**src/rtl/pwm_capture_if.sv**
```systemverilog
// pwm_capture_if -- signal bundle between a PWM capture block and its user.
//
// Signals
//   clockdiv    one-clock tick enable; all width/period counting uses it
//   pwm_in      asynchronous servo-style pulse input
//   endcount    maximum ticks between rising edges before timeout
//   duty        last decoded duty value (width - OFFSET, clamped)
//   duty_valid  one-clock strobe when duty/width/range_err are updated
//   width       last raw pulse width in ticks
//   range_err   last pulse was outside OFFSET..OFFSET+255
//   timeout     sticky: no rising edge within endcount+1 ticks
//   state       capture FSM state (0 SYNC, 1 ARMED, 2 HIGH), for observation
//
// Handshake: duty_valid is a pure one-cycle strobe with no ready/backpressure;
// duty, width and range_err are stable from the cycle duty_valid is high until
// the next strobe, so the consumer may sample them on the strobe or any time
// later.
//
// Modports
//   master  the user side: drives clockdiv, pwm_in, endcount
//   slave   the capture block: drives the results and the state
interface pwm_capture_if;
   logic        clockdiv;
   logic        pwm_in;
   logic [11:0] endcount;
   logic [7:0]  duty;
   logic        duty_valid;
   logic [11:0] width;
   logic        range_err;
   logic        timeout;
   logic [1:0]  state;

   modport master (
      output clockdiv, pwm_in, endcount,
      input  duty, duty_valid, width, range_err, timeout, state
   );

   modport slave (
      input  clockdiv, pwm_in, endcount,
      output duty, duty_valid, width, range_err, timeout, state
   );
endinterface

```
**src/rtl/pwm_capture.sv**
```systemverilog
// pwm_capture -- measures servo-style pulse width in clockdiv ticks and maps it
// to an 8-bit duty value (duty = width - OFFSET, clamped to 0..255).
//
// Ports
//   clock   system clock, all logic on its rising edge
//   reset   asynchronous, active-low reset
//   bus     pwm_capture_if.slave: clockdiv, pwm_in, endcount in;
//           duty, duty_valid, width, range_err, timeout, state out
//
// Build option
//   PWM_CAPTURE_GLITCH_FILTER_EN  when defined, the synchronized input is only
//   accepted after 3 identical consecutive clock samples (both edges delayed
//   by 2 clocks, width unchanged). When undefined the synchronized input is
//   used directly.
module pwm_capture #(
   parameter int OFFSET      = 64,
   parameter int SYNC_STAGES = 2
) (
   input logic          clock,
   input logic          reset,
   pwm_capture_if.slave bus
);

   typedef enum logic [1:0] {
      ST_SYNC  = 2'd0,
      ST_ARMED = 2'd1,
      ST_HIGH  = 2'd2
   } state_t;

   localparam logic [11:0] W_MAX = 12'hFFF;
   localparam logic [11:0] W_LO  = 12'(OFFSET);
   localparam logic [11:0] W_HI  = 12'(OFFSET + 255);

   // ---------------------------------------------------------------
   // Input synchronizer
   // ---------------------------------------------------------------
   logic [SYNC_STAGES-1:0] sync_q;
   logic                   sync_val;
   logic                   in_s;

   always_ff @(posedge clock or negedge reset) begin
      if (!reset) begin
         sync_q <= '0;
      end else begin
         sync_q[0] <= bus.pwm_in;
         for (int i = 1; i < SYNC_STAGES; i++) begin
            sync_q[i] <= sync_q[i-1];
         end
      end
   end

   assign sync_val = sync_q[SYNC_STAGES-1];

`ifdef PWM_CAPTURE_GLITCH_FILTER_EN
   localparam int FILT_LAT = 2;

   // Accept a new level only once the current sample and the two before it
   // agree; the combinational bypass keeps the added latency at 2 clocks.
   logic [1:0] hist_q;
   logic       filt_q;

   always_ff @(posedge clock or negedge reset) begin
      if (!reset) begin
         hist_q <= '0;
         filt_q <= 1'b0;
      end else begin
         hist_q <= {hist_q[0], sync_val};
         filt_q <= in_s;
      end
   end

   assign in_s = ((sync_val == hist_q[0]) && (sync_val == hist_q[1])) ? sync_val : filt_q;
`else
   localparam int FILT_LAT = 0;

   assign in_s = sync_val;
`endif

   // The synchronizer resets to 0, so right after reset it cannot yet show a
   // pulse that is already high. SYNC waits until the pipeline has been
   // refilled from the real input before trusting a low level.
   localparam logic [7:0] SETTLE = 8'(SYNC_STAGES + FILT_LAT);

   logic [7:0] settle_q;
   logic       settled;

   assign settled = (settle_q == SETTLE);

   always_ff @(posedge clock or negedge reset) begin
      if (!reset) begin
         settle_q <= '0;
      end else if (!settled) begin
         settle_q <= settle_q + 8'd1;
      end
   end

   // Edge detection runs every clock, independent of clockdiv.
   logic in_prev_q;
   logic rise;
   logic fall;

   always_ff @(posedge clock or negedge reset) begin
      if (!reset) begin
         in_prev_q <= 1'b0;
      end else begin
         in_prev_q <= in_s;
      end
   end

   assign rise = in_s & ~in_prev_q;
   assign fall = ~in_s & in_prev_q;

   // ---------------------------------------------------------------
   // Capture FSM
   // ---------------------------------------------------------------
   state_t      state_q;
   state_t      state_d;
   logic        start;
   logic        finish;
   logic        sat;
   logic [11:0] width_cnt;

   always_ff @(posedge clock or negedge reset) begin
      if (!reset) begin
         state_q <= ST_SYNC;
      end else begin
         state_q <= state_d;
      end
   end

   always_comb begin
      state_d = state_q;
      start   = 1'b0;
      finish  = 1'b0;
      sat     = 1'b0;
      case (state_q)
         ST_SYNC: begin
            if (settled && !in_s) state_d = ST_ARMED;
         end
         ST_ARMED: begin
            if (rise) begin
               state_d = ST_HIGH;
               start   = 1'b1;
            end
         end
         ST_HIGH: begin
            if (fall) begin
               state_d = ST_ARMED;
               finish  = 1'b1;
            end else if (bus.clockdiv && (width_cnt == W_MAX - 12'd1)) begin
               // Stuck-high: report a saturated pulse, then require a fresh
               // low level before decoding again.
               state_d = ST_SYNC;
               finish  = 1'b1;
               sat     = 1'b1;
            end
         end
         default: state_d = ST_SYNC;
      endcase
   end

   // ---------------------------------------------------------------
   // Width-to-duty mapping of the pulse being finished
   // ---------------------------------------------------------------
   logic [11:0] cap_w;
   logic [11:0] cap_diff;
   logic [7:0]  cap_duty;
   logic        cap_re;

   always_comb begin
      cap_w    = sat ? W_MAX : width_cnt;
      cap_diff = cap_w - W_LO;
      cap_duty = cap_diff[7:0];
      cap_re   = 1'b0;
      if (cap_w < W_LO) begin
         cap_duty = 8'd0;
         cap_re   = 1'b1;
      end else if (cap_w > W_HI) begin
         cap_duty = 8'd255;
         cap_re   = 1'b1;
      end
   end

   // ---------------------------------------------------------------
   // Counters and result registers
   // ---------------------------------------------------------------
   logic [11:0] period_q;
   logic [11:0] period_inc;
   logic        counting;
   logic        tick_over;
   logic [7:0]  duty_q;
   logic [11:0] width_q;
   logic        range_err_q;
   logic        duty_valid_q;
   logic        timeout_q;

   assign counting   = (state_q == ST_ARMED) || (state_q == ST_HIGH);
   assign period_inc = (period_q == W_MAX) ? W_MAX : period_q + 12'd1;
   // The rise cycle clears the period, so it never contributes to a timeout.
   assign tick_over  = bus.clockdiv && counting && !start && (period_inc > bus.endcount);

   always_ff @(posedge clock or negedge reset) begin
      if (!reset) begin
         width_cnt    <= '0;
         period_q     <= '0;
         duty_q       <= '0;
         width_q      <= '0;
         range_err_q  <= 1'b0;
         duty_valid_q <= 1'b0;
         timeout_q    <= 1'b0;
      end else begin
         // The rise-cycle strobe is the first width tick; the fall-cycle
         // strobe is not counted.
         if (start) begin
            width_cnt <= {11'd0, bus.clockdiv};
         end else if ((state_q == ST_HIGH) && (state_d == ST_HIGH) && bus.clockdiv) begin
            width_cnt <= width_cnt + 12'd1;
         end

         if (start) begin
            period_q <= '0;
         end else if (counting && bus.clockdiv) begin
            period_q <= period_inc;
         end

         duty_valid_q <= finish;
         if (finish) begin
            width_q     <= cap_w;
            duty_q      <= cap_duty;
            range_err_q <= cap_re;
         end

         // A fresh in-range pulse is newer news than a timeout tick landing
         // in the same cycle, so the clear wins.
         if (finish && !cap_re) begin
            timeout_q <= 1'b0;
         end else if (tick_over) begin
            timeout_q <= 1'b1;
         end
      end
   end

   assign bus.duty       = duty_q;
   assign bus.width      = width_q;
   assign bus.range_err  = range_err_q;
   assign bus.duty_valid = duty_valid_q;
   assign bus.timeout    = timeout_q;
   assign bus.state      = state_q;

endmodule

```
**src/flat_wrapper.sv**
```systemverilog
// flat-port wrapper written by rule: the top's interface ports become plain ports
module pwm_capture_flat 
#(
   parameter int OFFSET      = 64,
   parameter int SYNC_STAGES = 2
)
  (clock, reset, bus_clockdiv, bus_pwm_in, bus_endcount, bus_duty, bus_duty_valid, bus_width, bus_range_err, bus_timeout, bus_state);
  pwm_capture_if bus_i ();
  input logic clock;
  input logic reset;
  input wire logic [$bits(bus_i.clockdiv)-1:0] bus_clockdiv;
  input wire logic [$bits(bus_i.pwm_in)-1:0] bus_pwm_in;
  input wire logic [$bits(bus_i.endcount)-1:0] bus_endcount;
  output wire logic [$bits(bus_i.duty)-1:0] bus_duty;
  output wire logic [$bits(bus_i.duty_valid)-1:0] bus_duty_valid;
  output wire logic [$bits(bus_i.width)-1:0] bus_width;
  output wire logic [$bits(bus_i.range_err)-1:0] bus_range_err;
  output wire logic [$bits(bus_i.timeout)-1:0] bus_timeout;
  output wire logic [$bits(bus_i.state)-1:0] bus_state;
  assign bus_i.clockdiv = bus_clockdiv;
  assign bus_i.pwm_in = bus_pwm_in;
  assign bus_i.endcount = bus_endcount;
  assign bus_duty = bus_i.duty;
  assign bus_duty_valid = bus_i.duty_valid;
  assign bus_width = bus_i.width;
  assign bus_range_err = bus_i.range_err;
  assign bus_timeout = bus_i.timeout;
  assign bus_state = bus_i.state;
  pwm_capture #(.OFFSET(OFFSET), .SYNC_STAGES(SYNC_STAGES)) u_core (.clock(clock), .reset(reset), .bus(bus_i));
endmodule
```
**config.mk**
```make
export PLATFORM = ihp-sg13g2
export DESIGN_NAME = pwm_capture_flat
export DESIGN_NICKNAME = d
export VERILOG_FILES = /design/src/rtl/pwm_capture_if.sv /design/src/rtl/pwm_capture.sv /design/src/flat_wrapper.sv
export SDC_FILE = /design/constraint.sdc
export NUM_CORES = 1
export LEC_CHECK = 0
export ABC_AREA = 1
export BUFFER_PORTS_ARGS = -buffer_cell sg13g2_buf_2
export CORE_AREA = 18 18 123 126
export DETAILED_ROUTE_END_ITERATION = 8
export DIE_AREA = 0 0 141 144
export GPL_ROUTABILITY_DRIVEN = 0
export PLACE_DENSITY = 0.76
export SYNTH_ARGS = -nofsm -noshare
export SYNTH_HDL_FRONTEND = slang
export SYNTH_SLANG_ARGS = --single-unit
export TNS_END_PERCENT = 30
```
**constraint.sdc**
```tcl
create_clock -name clock -period 1.76 [get_ports clock]
set_input_delay 0.176 -clock clock [delete_from_list [all_inputs] [get_ports clock]]
set_output_delay 0.176 -clock clock [all_outputs]
set_load 0.05 [all_outputs]
```
# == Word-level counts from Yosys, hierarchy flattened ==
# Index checks and enable logic that the tools add are counted.
# word_totals
register_bits,60
inputBits,16
out_inout_bits,25
wordCells,68
# classes
n_addsub,4
magnitude_cmp,3
eq_ne,6
n_mux,24
bitwise,4
n_reduce_logical,16
# ops
op,n
12-bit 2-to-1 mux,6
12-bit by 1-bit adder with 12-bit output (second input constant),2
12-bit == test (second input constant),2
8-bit 2-to-1 mux,2
12-bit > comparator,1
12-bit by 9-bit > comparator with 1-bit output (second input constant),1
12-bit by 7-bit < comparator with 1-bit output (second input constant),1
1-bit 2-to-1 mux,11
8-bit by 1-bit adder with 8-bit output (second input constant),1
8-bit by 2-bit == test with 1-bit output (second input constant),1
1-bit logical AND,8
2-bit 2-to-1 mux,4
8-bit by 7-bit subtractor with 8-bit output (second input constant),1
2-bit one-hot mux with 3 select lines,1
2-bit nonzero test,3
2-bit == test (second input constant),2
1-bit logical NOT,3
1-bit bitwise AND,2
2-bit by 1-bit == test with 1-bit output (second input constant),1
2-bit logical NOT,1
1-bit inverter,2
1-bit logical OR,1

# == Longest topological paths before layout ==
# Gate-level depths: netlist (run 1).
# logic_depth
ltp_word,12
mapped_depth,17
ltp_nobuf,16

# == Worst setup path after synthesis (run 1) ==
# Ideal clock, no wire load.
# synth_path
kind,reg2reg
start,register u_core.period_q[0]
end,"register u_core.timeout_q, in the netlist u_core.bus.timeout"
setup_time_ps,123
arrival_ps,1627
required_ps,1637
slack_ps,10
stages_incl_launch_ff,16
path_buffers,2
period_less_slack_ps,1750
cell_sequence,dfrbpq_1 > nand2_2 > nor3_2 > nand4_1 > nor3_2 > nand4_1 > buf_4 > buf_16 > o21ai_1 > nor2_2 > nor2_2 > nand2_2 > nor3_1 > a21oi_1 > nand2_2 > a21oi_2
# synth_via
elab_chain_len,5
elab_cells_between_ends,6
classes_between,add/sub: 1; order compare: 1; eq/ne: 1; mux: 1; reduce/logical: 2
# synth_lines
item,line,text
start: declaration,pwm_capture.sv:187,logic [11:0] period_q;
start signal: assignment,pwm_capture.sv:223,period_q <= period_inc;
12-bit by 1-bit adder with 12-bit output or 12-bit == test (tied branches),pwm_capture.sv:198,assign period_inc = (period_q == W_MAX) ? W_MAX : period_q + 12'd1;
12-bit 2-to-1 mux (*),pwm_capture.sv:198,
12-bit > comparator (*),pwm_capture.sv:200,assign tick_over = bus.clockdiv && counting && !start && (period_inc > bus.endcount);
1-bit logical AND (*),pwm_capture.sv:200,
2-bit nonzero test (no source line) (*),--,
end signal: assignment,pwm_capture.sv:210,timeout_q <= 1'b0;
end signal: assignment,pwm_capture.sv:236,timeout_q <= 1'b0;
end signal: assignment,pwm_capture.sv:238,timeout_q <= 1'b1;
end: declaration,pwm_capture.sv:195,logic timeout_q;
# Every way passes the cells marked *; elsewhere a longest branch is shown, timed or not.
# A chain may end at the register's enable or synchronous reset.

# == Final worst setup path (run 1) ==
# layout_path
start,register u_core.period_q[1]
end,"register u_core.timeout_q, in the netlist u_core.bus.timeout"
# Same word-level chain as after synthesis.

==> impl_metrics.csv, run 1 <==
group,metric,value,unit
clock_network,cts_root_buf,"buf_4",
sta,layout_setup_ws,31.6,ps
finish,area_growth,18.3,%
synthesis,synth_top_flop_cell,"dfrbpq_1",
grt,grtUsageTotal,7.07,%
clock_network,cts_sinks,60,
detailed_routing,viasPerCell,5.80,
synthesis,synthCells,374,
floorplan,core-area,11100,um2
critical_path,cp_slowest_stage_delay,210,ps
sta,hold_viol,0,
sta,final.period_utilization,98.2,%
synthesis,synth_seq_cells,60,
sta,slew_headroom,91.0,%
finish,final_cells,466,
synthesis,yosysWarningCount,1,
synthesis,synth_most_common_cell,"nand2_1",
synthesis,netlist_top_cells_count,"75 x nand2_1, 62 x inv_1, 60 x dfrbpq_1",
placement,hpwl,7800,um
sta,whs,35.8,ps
grt,grt_max_degree,17,
outcome,outcome,"finished, violations left",
pwr,ir_drop,7.22,mV
grt,antenna_found_initial,0,
synthesis,yosysUniqueCellTypes,27,
critical_path,crit_arrival,1930,ps
detailed_routing,drt_iter0_drc,180,
critical_path,cp_max_fo,8,
sta,setup_viol,0,
clock_network,clockBufferDepth,2,
sta,slew_violations,0,
finish,fillCellCount,607,
sta,skew,3.69,ps
placement,dp_slack,22.8,ps
finish,layout.nets,480,
placement,dp.cells,439,
clock_network,clock_latency,330,ps
min_path,hp-class,"in -> async",
critical_path,cp-startpoint,"u_core.period_q[1]",
critical_path,path_cells,"nand2_2 -> nor3_2 -> nand4_1 -> nor3_2 -> nand4_1 -> buf_4 -> buf_4 -> o21ai_1 -> nor2_2 -> nor2_2 -> nand2_2 -> nor3_2 -> a21oi_1 -> nand2_2 -> a21oi_2",
critical_path,start_kind,"flop",
finish,fin_util,59.5,%
detailed_routing,dr.pass1.iters,4,
floorplan,die_w,141,um
clock_network,clk_pin_slew,30,ps
critical_path,crit_family,"simple AND/OR/NAND/NOR gates",
critical_path,r2r_start,"u_core.period_q[1]",
sta,min_period,1730,ps
detailed_routing,wl_per_cell,21.3,um
clock_network,h-tree-depth,4,
synthesis,ys_seq_area_share,52.8,%
detailed_routing,vias,2702,
sta,grt_setup_unrepaired,"yes",
detailed_routing,drc_errors,0,
grt,first_global_vias,2720,
pwr,p_leak,314,nW
floorplan,die_area,20300,um2
detailed_routing,drt_wl_total,9930,um
synthesis,synth_fp_nets,390,
finish,drive_gt1_share,18.9,%
pwr,power,4.05,mW
critical_path,worst-setup-path-type,"reg -> reg",
clock_network,numCtsBuffers,17,
floorplan,n_tap_cell,0,
sta,drv_fanout,1,
floorplan,start_util,50.3,%
synthesis,synth_top_area_cell,"dfrbpq_1",
floorplan,fp-row-count,28,
sta,max_freq,579,MHz
critical_path,critical_path_buf_inv_count,2,
grt,grt_pass1_wl,16500,um
sta,tightest_slew,227,ps
outcome,violations,"fanout limit",
critical_path,required,1960,ps
placement,portBuffers,40,
finish,antenna_cells,0,
critical_path,slowest_stage,"dfrbpq_2",
floorplan,fp.dieH,144,um
synthesis,synth.area.top_cells,"dfrbpq_1 53%, nand2_1 9.8%, o21ai_1 6.2%, inv_1 6.1%, a21oi_1 3.6%",
synthesis,syn_area_per_cell,14.9,um2
detailed_routing,ant_nets,0,
clock_network,cts_tree,"built",
job,drv_cap,0,
floorplan,io_pins,41,
synthesis,synth_area,5570,um2
critical_path,endpoint_kind,"flop",
grt,grt_overflow,0,
synthesis,synth.top_cell.area_share,52.8,%
pwr,powerDensity,615,nW/um2
-- final cells by class --
class                           instances  area, um2  area share (%)
Inverter                               64        352            5.34
Sequential cell                        60       2940            44.7
Timing Repair Buffer                   78        666            10.1
Clock inverter                          4       21.8           0.330
Clock buffer                           17        392            5.95
Multi-Input combinational cell        243       2220            33.6
-- kinds of logic (layout without fill, tap and decap cells) --
group / count (synthesis) / count (layout) / synth area share (%)
buffers and inverters: 71 / 163 / 8.05
muxes: 2 / 2 / 0.651
DFF: 60 / 60 / 52.8
AOI/OAI and AO/OA: 65 / 65 / 10.8
and+or+nand+nor: 166 / 166 / 25.1
xor gates and xnor gates: 10 / 10 / 2.61
-- where the power goes --
part           total (mW)  internal (mW)  switching, mW
clock                1.07          0.689          0.379
combinational       0.786          0.233          0.553
sequential           2.20           2.12         0.0840
-- worst register-to-register path, delay by kind of cell, from the launching register on --
family | cells | stage delay (ps)
buffers and inverters | 2 | 200
AO/OA/AOI/OAI | 3 | 220
AND/OR/NAND/NOR | 10 | 990
flip-flops | 1 | 210
-- metal layers --
layer   vias to the layer above  wire (um)  track usage, %  share of wire (%)
Metal4                        0        273               0                2.7
Metal1                     1440          -               -                  -
Metal2                     1190       5520            18.5                 56
Metal5                        -          0               0                  0
Metal3                       72       4140            10.7                 42
-- sequential cells by signal, indices dropped and copies added (netlist names) --
signal / count
u_core.bus.width: 12
u_core.period_q: 12
u_core.width_cnt: 12
u_core.bus.duty: 8
u_core.settle_q: 8
u_core.bus.state: 2
u_core.sync_q: 2
u_core.bus.duty_valid: 1
u_core.bus.range_err: 1
u_core.bus.timeout: 1
u_core.in_prev_q: 1
-- what timing repair did --
action	CTS	global route
endpoints found under the setup margin	0	3
gates resized for setup	0	11
hold endpoints to repair	1	0
setup buffers	0	5
hold buffers	1	0
-- placed cells by master (no fill, tap or decap) --
cell,Yosys,routed
a21o_1,1,1
a21oi_1,22,22
a21oi_2,1,1
a22oi_1,3,3
and2_1,2,2
buf_1,5,33
buf_2,0,42
buf_4,1,3
buf_8,0,16
dfrbpq_1,60,58
dfrbpq_2,0,2
dlygate4sd3_1,0,1
inv_1,62,66
inv_2,2,2
mux2_1,2,2
nand2_1,75,72
nand2_2,7,10
nand2b_1,5,5
nand3_1,22,22
nand3b_1,1,1
nand4_1,9,9
nor2_1,19,17
nor2_2,6,8
nor2b_1,2,2
nor3_1,14,12
nor3_2,2,4
nor4_1,2,2
o21ai_1,38,38
xnor2_1,9,9
xor2_1,1,1
-- path summary, 6_finish.rpt --
path                                              to  slack, ps  cells after the start
worst max-delay path              u_core.bus.timeout         30                     15
worst max register to register    u_core.bus.timeout         30                     15
max in group asynchronous         u_core.settle_q[6]       1200                      3
min in group clock               u_core.width_cnt[0]         70                      3
worst min-delay path            u_core.bus.range_err         40                      1
worst min register to register      u_core.sync_q[1]        200                      0
-- stage by stage --
step	area [um2]	TNS, ps
global placement	6080	0
detailed placement	6080	0
global route	6590	-97.9
finish	6590	0
CTS	6510	0
floorplan	5570	0
Note: power is estimated with default switching activity, not from simulation.
==> run 2, diff against run 1 <==
BUFFER_PORTS_ARGS = unset   (was -buffer_cell sg13g2_buf_2)
CORE_AREA = 18 18 119 122   (was 18 18 123 126)
DIE_AREA = 0 0 137 140   (was 0 0 141 144)
DONT_BUFFER_PORTS = 1   (was unset)
PLACE_DENSITY = 0.77   (was 0.76)
==> impl_metrics.csv, run 2 (same netlist as run 1, synthesis figures left out) <==
group,metric,value,unit
clock_network,h-tree-depth,4,
detailed_routing,drt_iter0_drc,175,
finish,final_common_cell,"nand2_1",
grt,grt_overflow,0,
grt,antenna_found_initial,0,
pwr,power,4.02,mW
sta,slew_violations,0,
detailed_routing,dr.pass1.iters,4,
clock_network,clk_pin_slew,30,ps
sta,min_period,1750,ps
sta,grt_setup_unrepaired,"yes",
grt,grt_pass1_wl,15200,um
placement,dp.cells,385,
finish,antenna_cells,0,
detailed_routing,wl_per_cell,22.4,um
detailed_routing,drc_errors,0,
job,drv_cap,0,
pwr,p_leak,274,nW
detailed_routing,drt_wl_total,9850,um
critical_path,critical_path_buf_inv_count,1,
sta,slew_headroom,88.4,%
critical_path,slowest_stage,"dfrbpq_2",
clock_network,cts_root_buf,"buf_4",
sta,final.period_utilization,99.3,%
sta,skew,6.37,ps
detailed_routing,metal4WireLength,268,um
sta,tightest_slew,291,ps
clock_network,cts_tree,"built",
grt,grt_max_degree,22,
sta,hold_viol,0,
floorplan,core-area,10200,um2
critical_path,start_kind,"flop",
finish,final_cells,440,
grt,first_global_vias,2515,
critical_path,worst-setup-path-type,"reg -> reg",
detailed_routing,viasPerCell,5.94,
sta,max_freq,572,MHz
placement,portBuffers,0,
critical_path,endpoint_kind,"flop",
floorplan,fp-row-count,27,
grt,grtUsageTotal,7.06,%
finish,drive_gt1_share,11.6,%
clock_network,clockBufferDepth,2,
pwr,ir_drop,5.98,mV
critical_path,cp_max_fo,4,
critical_path,crit_arrival,1950,ps
finish,layout.nets,454,
floorplan,n_tap_cell,0,
placement,hpwl,6900,um
detailed_routing,ant_nets,0,
sta,layout_setup_ws,13.1,ps
sta,whs,82.3,ps
floorplan,fp.dieH,140,um
placement,dp_slack,-42.4,ps
sta,drv_fanout,1,
detailed_routing,vias,2615,
clock_network,numCtsBuffers,17,
detailed_routing,wl_metal3,4500,um
pwr,powerDensity,629,nW/um2
floorplan,die_w,137,um
min_path,hp-class,"in -> reg",
sta,setup_viol,0,
critical_path,crit_family,"simple AND/OR/NAND/NOR gates",
detailed_routing,dr.max_layer_used,"Metal4",
critical_path,path_cells,"nand2_2 -> nor3_2 -> nand4_1 -> nor3_2 -> buf_1 -> xnor2_1 -> nand2_1 -> nand2_1 -> nand2_1 -> nor2_1 -> nand2_2 -> nor2_2 -> nand3_1 -> nand3_1 -> nand2_2 -> a21oi_2",
outcome,violations,"fanout limit",
floorplan,die_area,19200,um2
floorplan,start_util,54.4,%
critical_path,cp_slowest_stage_delay,190,ps
clock_network,cts_sinks,60,
finish,area_growth,14.6,%
detailed_routing,wl_metal2,5080,um
outcome,outcome,"finished, violations left",
floorplan,io_pins,41,
finish,most-common-layout-cells,"71 x nand2_1, 66 x inv_1, 57 x dfrbpq_1",
clock_network,clock_latency,330,ps
critical_path,required,1960,ps
==> run 2: changes by cell type in the layout (fill, tap and decap cells not counted), sizes merged <==
cell | before | now
dlygate4sd3 | 1 | 6
buf | 94 | 63
==> run 2: layout make-up <==
cell class | instances | area [um2]
Clock buffer | 17 | 392
Multi-Input combinational cell | 243 | 2230
Clock inverter | 4 | 21.8
Inverter | 64 | 352
Timing Repair Buffer | 52 | 445
Fill cell | 540 | 3860
Sequential cell | 60 | 2940
==> run 2: through the flow <==
step	TNS [ps]	instance area, um2	utilization (%)
4_1_cts	0	6150	60.0
3_3_place_gp	0	5610	54.8
5_1_grt	-130	6380	62.3
3_5_place_dp	-42.4	5610	54.8
2_1_floorplan	0	5570	-
6_report	0	6380	62.3
==> run 2: path summary, 6_finish.rpt <==
kind | from | end | slack, ps | cells after the start
min reg2reg | u_core.sync_q[0] | u_core.sync_q[1] | 190 | 0
max reg2reg | u_core.period_q[1] | u_core.bus.timeout | 10 | 16
max | u_core.period_q[1] | u_core.bus.timeout | 10 | 16
max in group asynchronous | reset | u_core.period_q[3] | 620 | 4
min in group asynchronous | reset | u_core.width_cnt[7] | 420 | 1
min | bus_clockdiv | u_core.period_q[10] | 80 | 3
==> run 2: worst register-to-register path, stage by stage (launching register included) <==
cell	delay (ps)
dfrbpq_2	190
nand2_2	70
nor3_2	110
nand4_1	140
nor3_2	160
buf_1	120
xnor2_1	120
nand2_1	100
nand2_1	50
nand2_1	50
nor2_1	100
nand2_2	100
nor2_2	70
nand3_1	80
nand3_1	60
nand2_2	50
a21oi_2	60
==> run 2: layer usage <==
layer	up-vias	GRT usage [%]
Metal1	1388	-
Metal2	1174	18.2
Metal3	53	11.0
Metal4	0	0
Metal5	-	0
==> run 2: what timing repair did <==
item,4_1_cts,5_1_grt
hold buffers,6,0
hold endpoints to repair,13,0
cloned,0,0
setup endpoints to repair,1,3
setup buffers,3,17
pin swaps,1,10
gates resized for setup,4,12
==> run 2: power by group <==
part	internal, mW	switching, mW
clock	0.690	0.373
sequential	2.12	0.255
combinational	0.200	0.381
total	3.01	1.01
==> run 3, diff against run 2 <==
CORE_AREA = 18 18 111 114   (was 18 18 119 122)
DIE_AREA = 0 0 129 132   (was 0 0 137 140)
PLACE_DENSITY = 0.85   (was 0.77)
REMOVE_ABC_BUFFERS = 1   (was unset)
clock period = 2.1 ns   (was 1.76 ns; I/O delays follow)
==> impl_metrics.csv, run 3 (same netlist as run 1, synthesis figures left out) <==
group,metric,value,unit
sta,final.period_utilization,89.8,%
finish,layout.nets,424,
placement,dp_slack,178,ps
finish,fillCellCount,405,
sta,min_period,1890,ps
sta,slew_violations,0,
floorplan,die_area,17000,um2
outcome,outcome,"finished, violations left",
detailed_routing,metal4WireLength,189,um
critical_path,endpoint_kind,"flop",
sta,grt_setup_unrepaired,"no",
job,drv_cap,0,
sta,hold_viol,18,
clock_network,cts_sinks,60,
sta,whs,-4.76,ps
floorplan,fp-row-count,25,
clock_network,cts_tree,"built",
clock_network,clock_latency,330,ps
detailed_routing,wl_metal3,3910,um
sta,setup_viol,0,
detailed_routing,drc_errors,0,
grt,grt_pass1_wl,14100,um
clock_network,clk_pin_slew,30,ps
floorplan,fp.dieH,132,um
clock_network,clockBufferDepth,2,
finish,antenna_cells,0,
placement,portBuffers,0,
detailed_routing,ant_nets,0,
pwr,power,3.28,mW
pwr,swShare,24.3,%
finish,most-common-layout-cells,"75 x nand2_1, 66 x inv_1, 60 x dfrbpq_1",
detailed_routing,drt_iter0_drc,144,
detailed_routing,wl_per_cell,21.3,um
pwr,pwr-share-clk,26.9,%
finish,seq_area,2940,um2
floorplan,core-area,8750,um2
clock_network,numCtsBuffers,17,
floorplan,io_pins,41,
sta,max_freq,530,MHz
critical_path,crit_arrival,2090,ps
finish,drive_gt1_share,9.02,%
pwr,p_int,2.48,mW
sta,drv_fanout,2,
detailed_routing,viasPerCell,6.00,
grt,grt_overflow,0,
critical_path,start_kind,"flop",
floorplan,n_tap_cell,0,
sta,finalSetupTns,0,ps
pwr,powerDensity,539,nW/um2
sta,tightest_slew,303,ps
outcome,violations,"hold timing, fanout limit",
sta,layout_setup_ws,214,ps
pwr,comb_power_share,11.7,%
detailed_routing,dr.pass1.iters,4,
floorplan,start_util,63.6,%
pwr,ir_drop,4.98,mV
finish,final_common_cell,"nand2_1",
clock_network,cts_root_buf,"buf_4",
grt,grtUsageTotal,7.32,%
pwr,p_leak,204,nW
grt,antenna_found_initial,0,
grt,first_global_vias,2434,
sta,slew_headroom,87.9,%
pwr,p_sw,0.796,mW
detailed_routing,wl_metal2,4630,um
placement,hpwl,6640,um
finish,area_growth,9.28,%
min_path,hp-class,"in -> async",
clock_network,h-tree-depth,4,
sta,skew,5.19,ps
critical_path,required,2300,ps
floorplan,die_w,129,um
grt,grt_max_degree,61,
critical_path,cp_max_fo,8,
detailed_routing,drt_wl_total,8730,um
pwr,pwr-share-seq,61.4,%
critical_path,worst-setup-path-type,"reg -> reg",
detailed_routing,vias,2461,
finish,multiInputGateArea,2180,um2
[run 3: cell count changes in the layout (fill, tap and decap cells not counted), moves of 2 or more]
cell	previous run	this run
a21oi_1	20	22
a21oi_2	3	1
buf_1	42	16
dfrbpq_1	57	60
dfrbpq_2	3	0
dlygate4sd3_1	6	4
nand2_1	71	75
nand2_2	11	7
nor3_1	12	14
nor3_2	4	2
[run 3: worst paths after layout]
kind | depth (start not counted) | slack [ps] | end | start
setup / recovery | 14 | 210 | u_core.bus.timeout | u_core.period_q[0]
setup reg to reg | 14 | 210 | u_core.bus.timeout | u_core.period_q[0]
hold / removal | 0 | -5 | u_core.period_q[7] | reset
hold reg to reg | 0 | 200 | u_core.sync_q[1] | u_core.sync_q[0]
max in group asynchronous | 1 | 1450 | u_core.bus.range_err | reset
min in group clock | 3 | 120 | u_core.period_q[10] | bus_clockdiv
[run 3: repair_timing]
action	4_1_cts	5_1_grt
endpoints found under the hold margin	2	11
setup endpoints to repair	0	1
setup buffers	0	4
resized for setup	0	2
hold buffers	2	2
[run 3: stage by stage]
| step | instance area (um2) | hold slack (ps) | utilization (%) | std cells |
|---|---|---|---|---|
| 2_1_floorplan | 5470 | 184 | - | 367 |
| 3_3_place_gp | 5580 | 188 | 63.7 | 381 |
| 3_5_place_dp | 5580 | 188 | 63.7 | 381 |
| 4_1_cts | 6020 | 2.17 | 68.8 | 404 |
| 5_1_grt | 6090 | 16.1 | 69.5 | 410 |
| 6_report | 6090 | -4.76 | 69.5 | 410 |
[run 3: cell type report]
cell class              count  area share (%)
clock buffers              17            6.44
clock inverters             4           0.358
inverters                  64            5.78
multi-input cells         243            35.9
flip-flops and latches     60            48.3
repair buffers             22            3.28
[run 3: worst max-delay path: stages (launching register included)]
cell and delay [ps]:
dfrbpq_1 230, nand2_2 80, nor3_2 130, nand4_1 190, nor3_2 170, nand4_1 200, buf_2 160, o21ai_1 90
nor2_2 70, nor2_2 60, nand2_2 60, nor3_1 110, a21oi_1 100, nand2_2 50, a21oi_2 50
[run 3: power by group through the flow]
stage                     sequential, mW  combinational (mW)  clock [mW]
after global routing                2.03               0.435       0.944
after global placement              2.03               0.360           0
after CTS                           2.02               0.372       0.896
after floorplan                     2.01               0.273           0
final                               2.01               0.383       0.882
after detailed placement            2.04               0.369           0
[run 3: layer usage]
layer,up-vias,track usage (%),share of wire [%]
Metal2,1096,18.1,53
Metal3,41,11.6,45
Metal1,1324,-,-
Metal5,-,0,0
Metal4,0,0.189,2.2
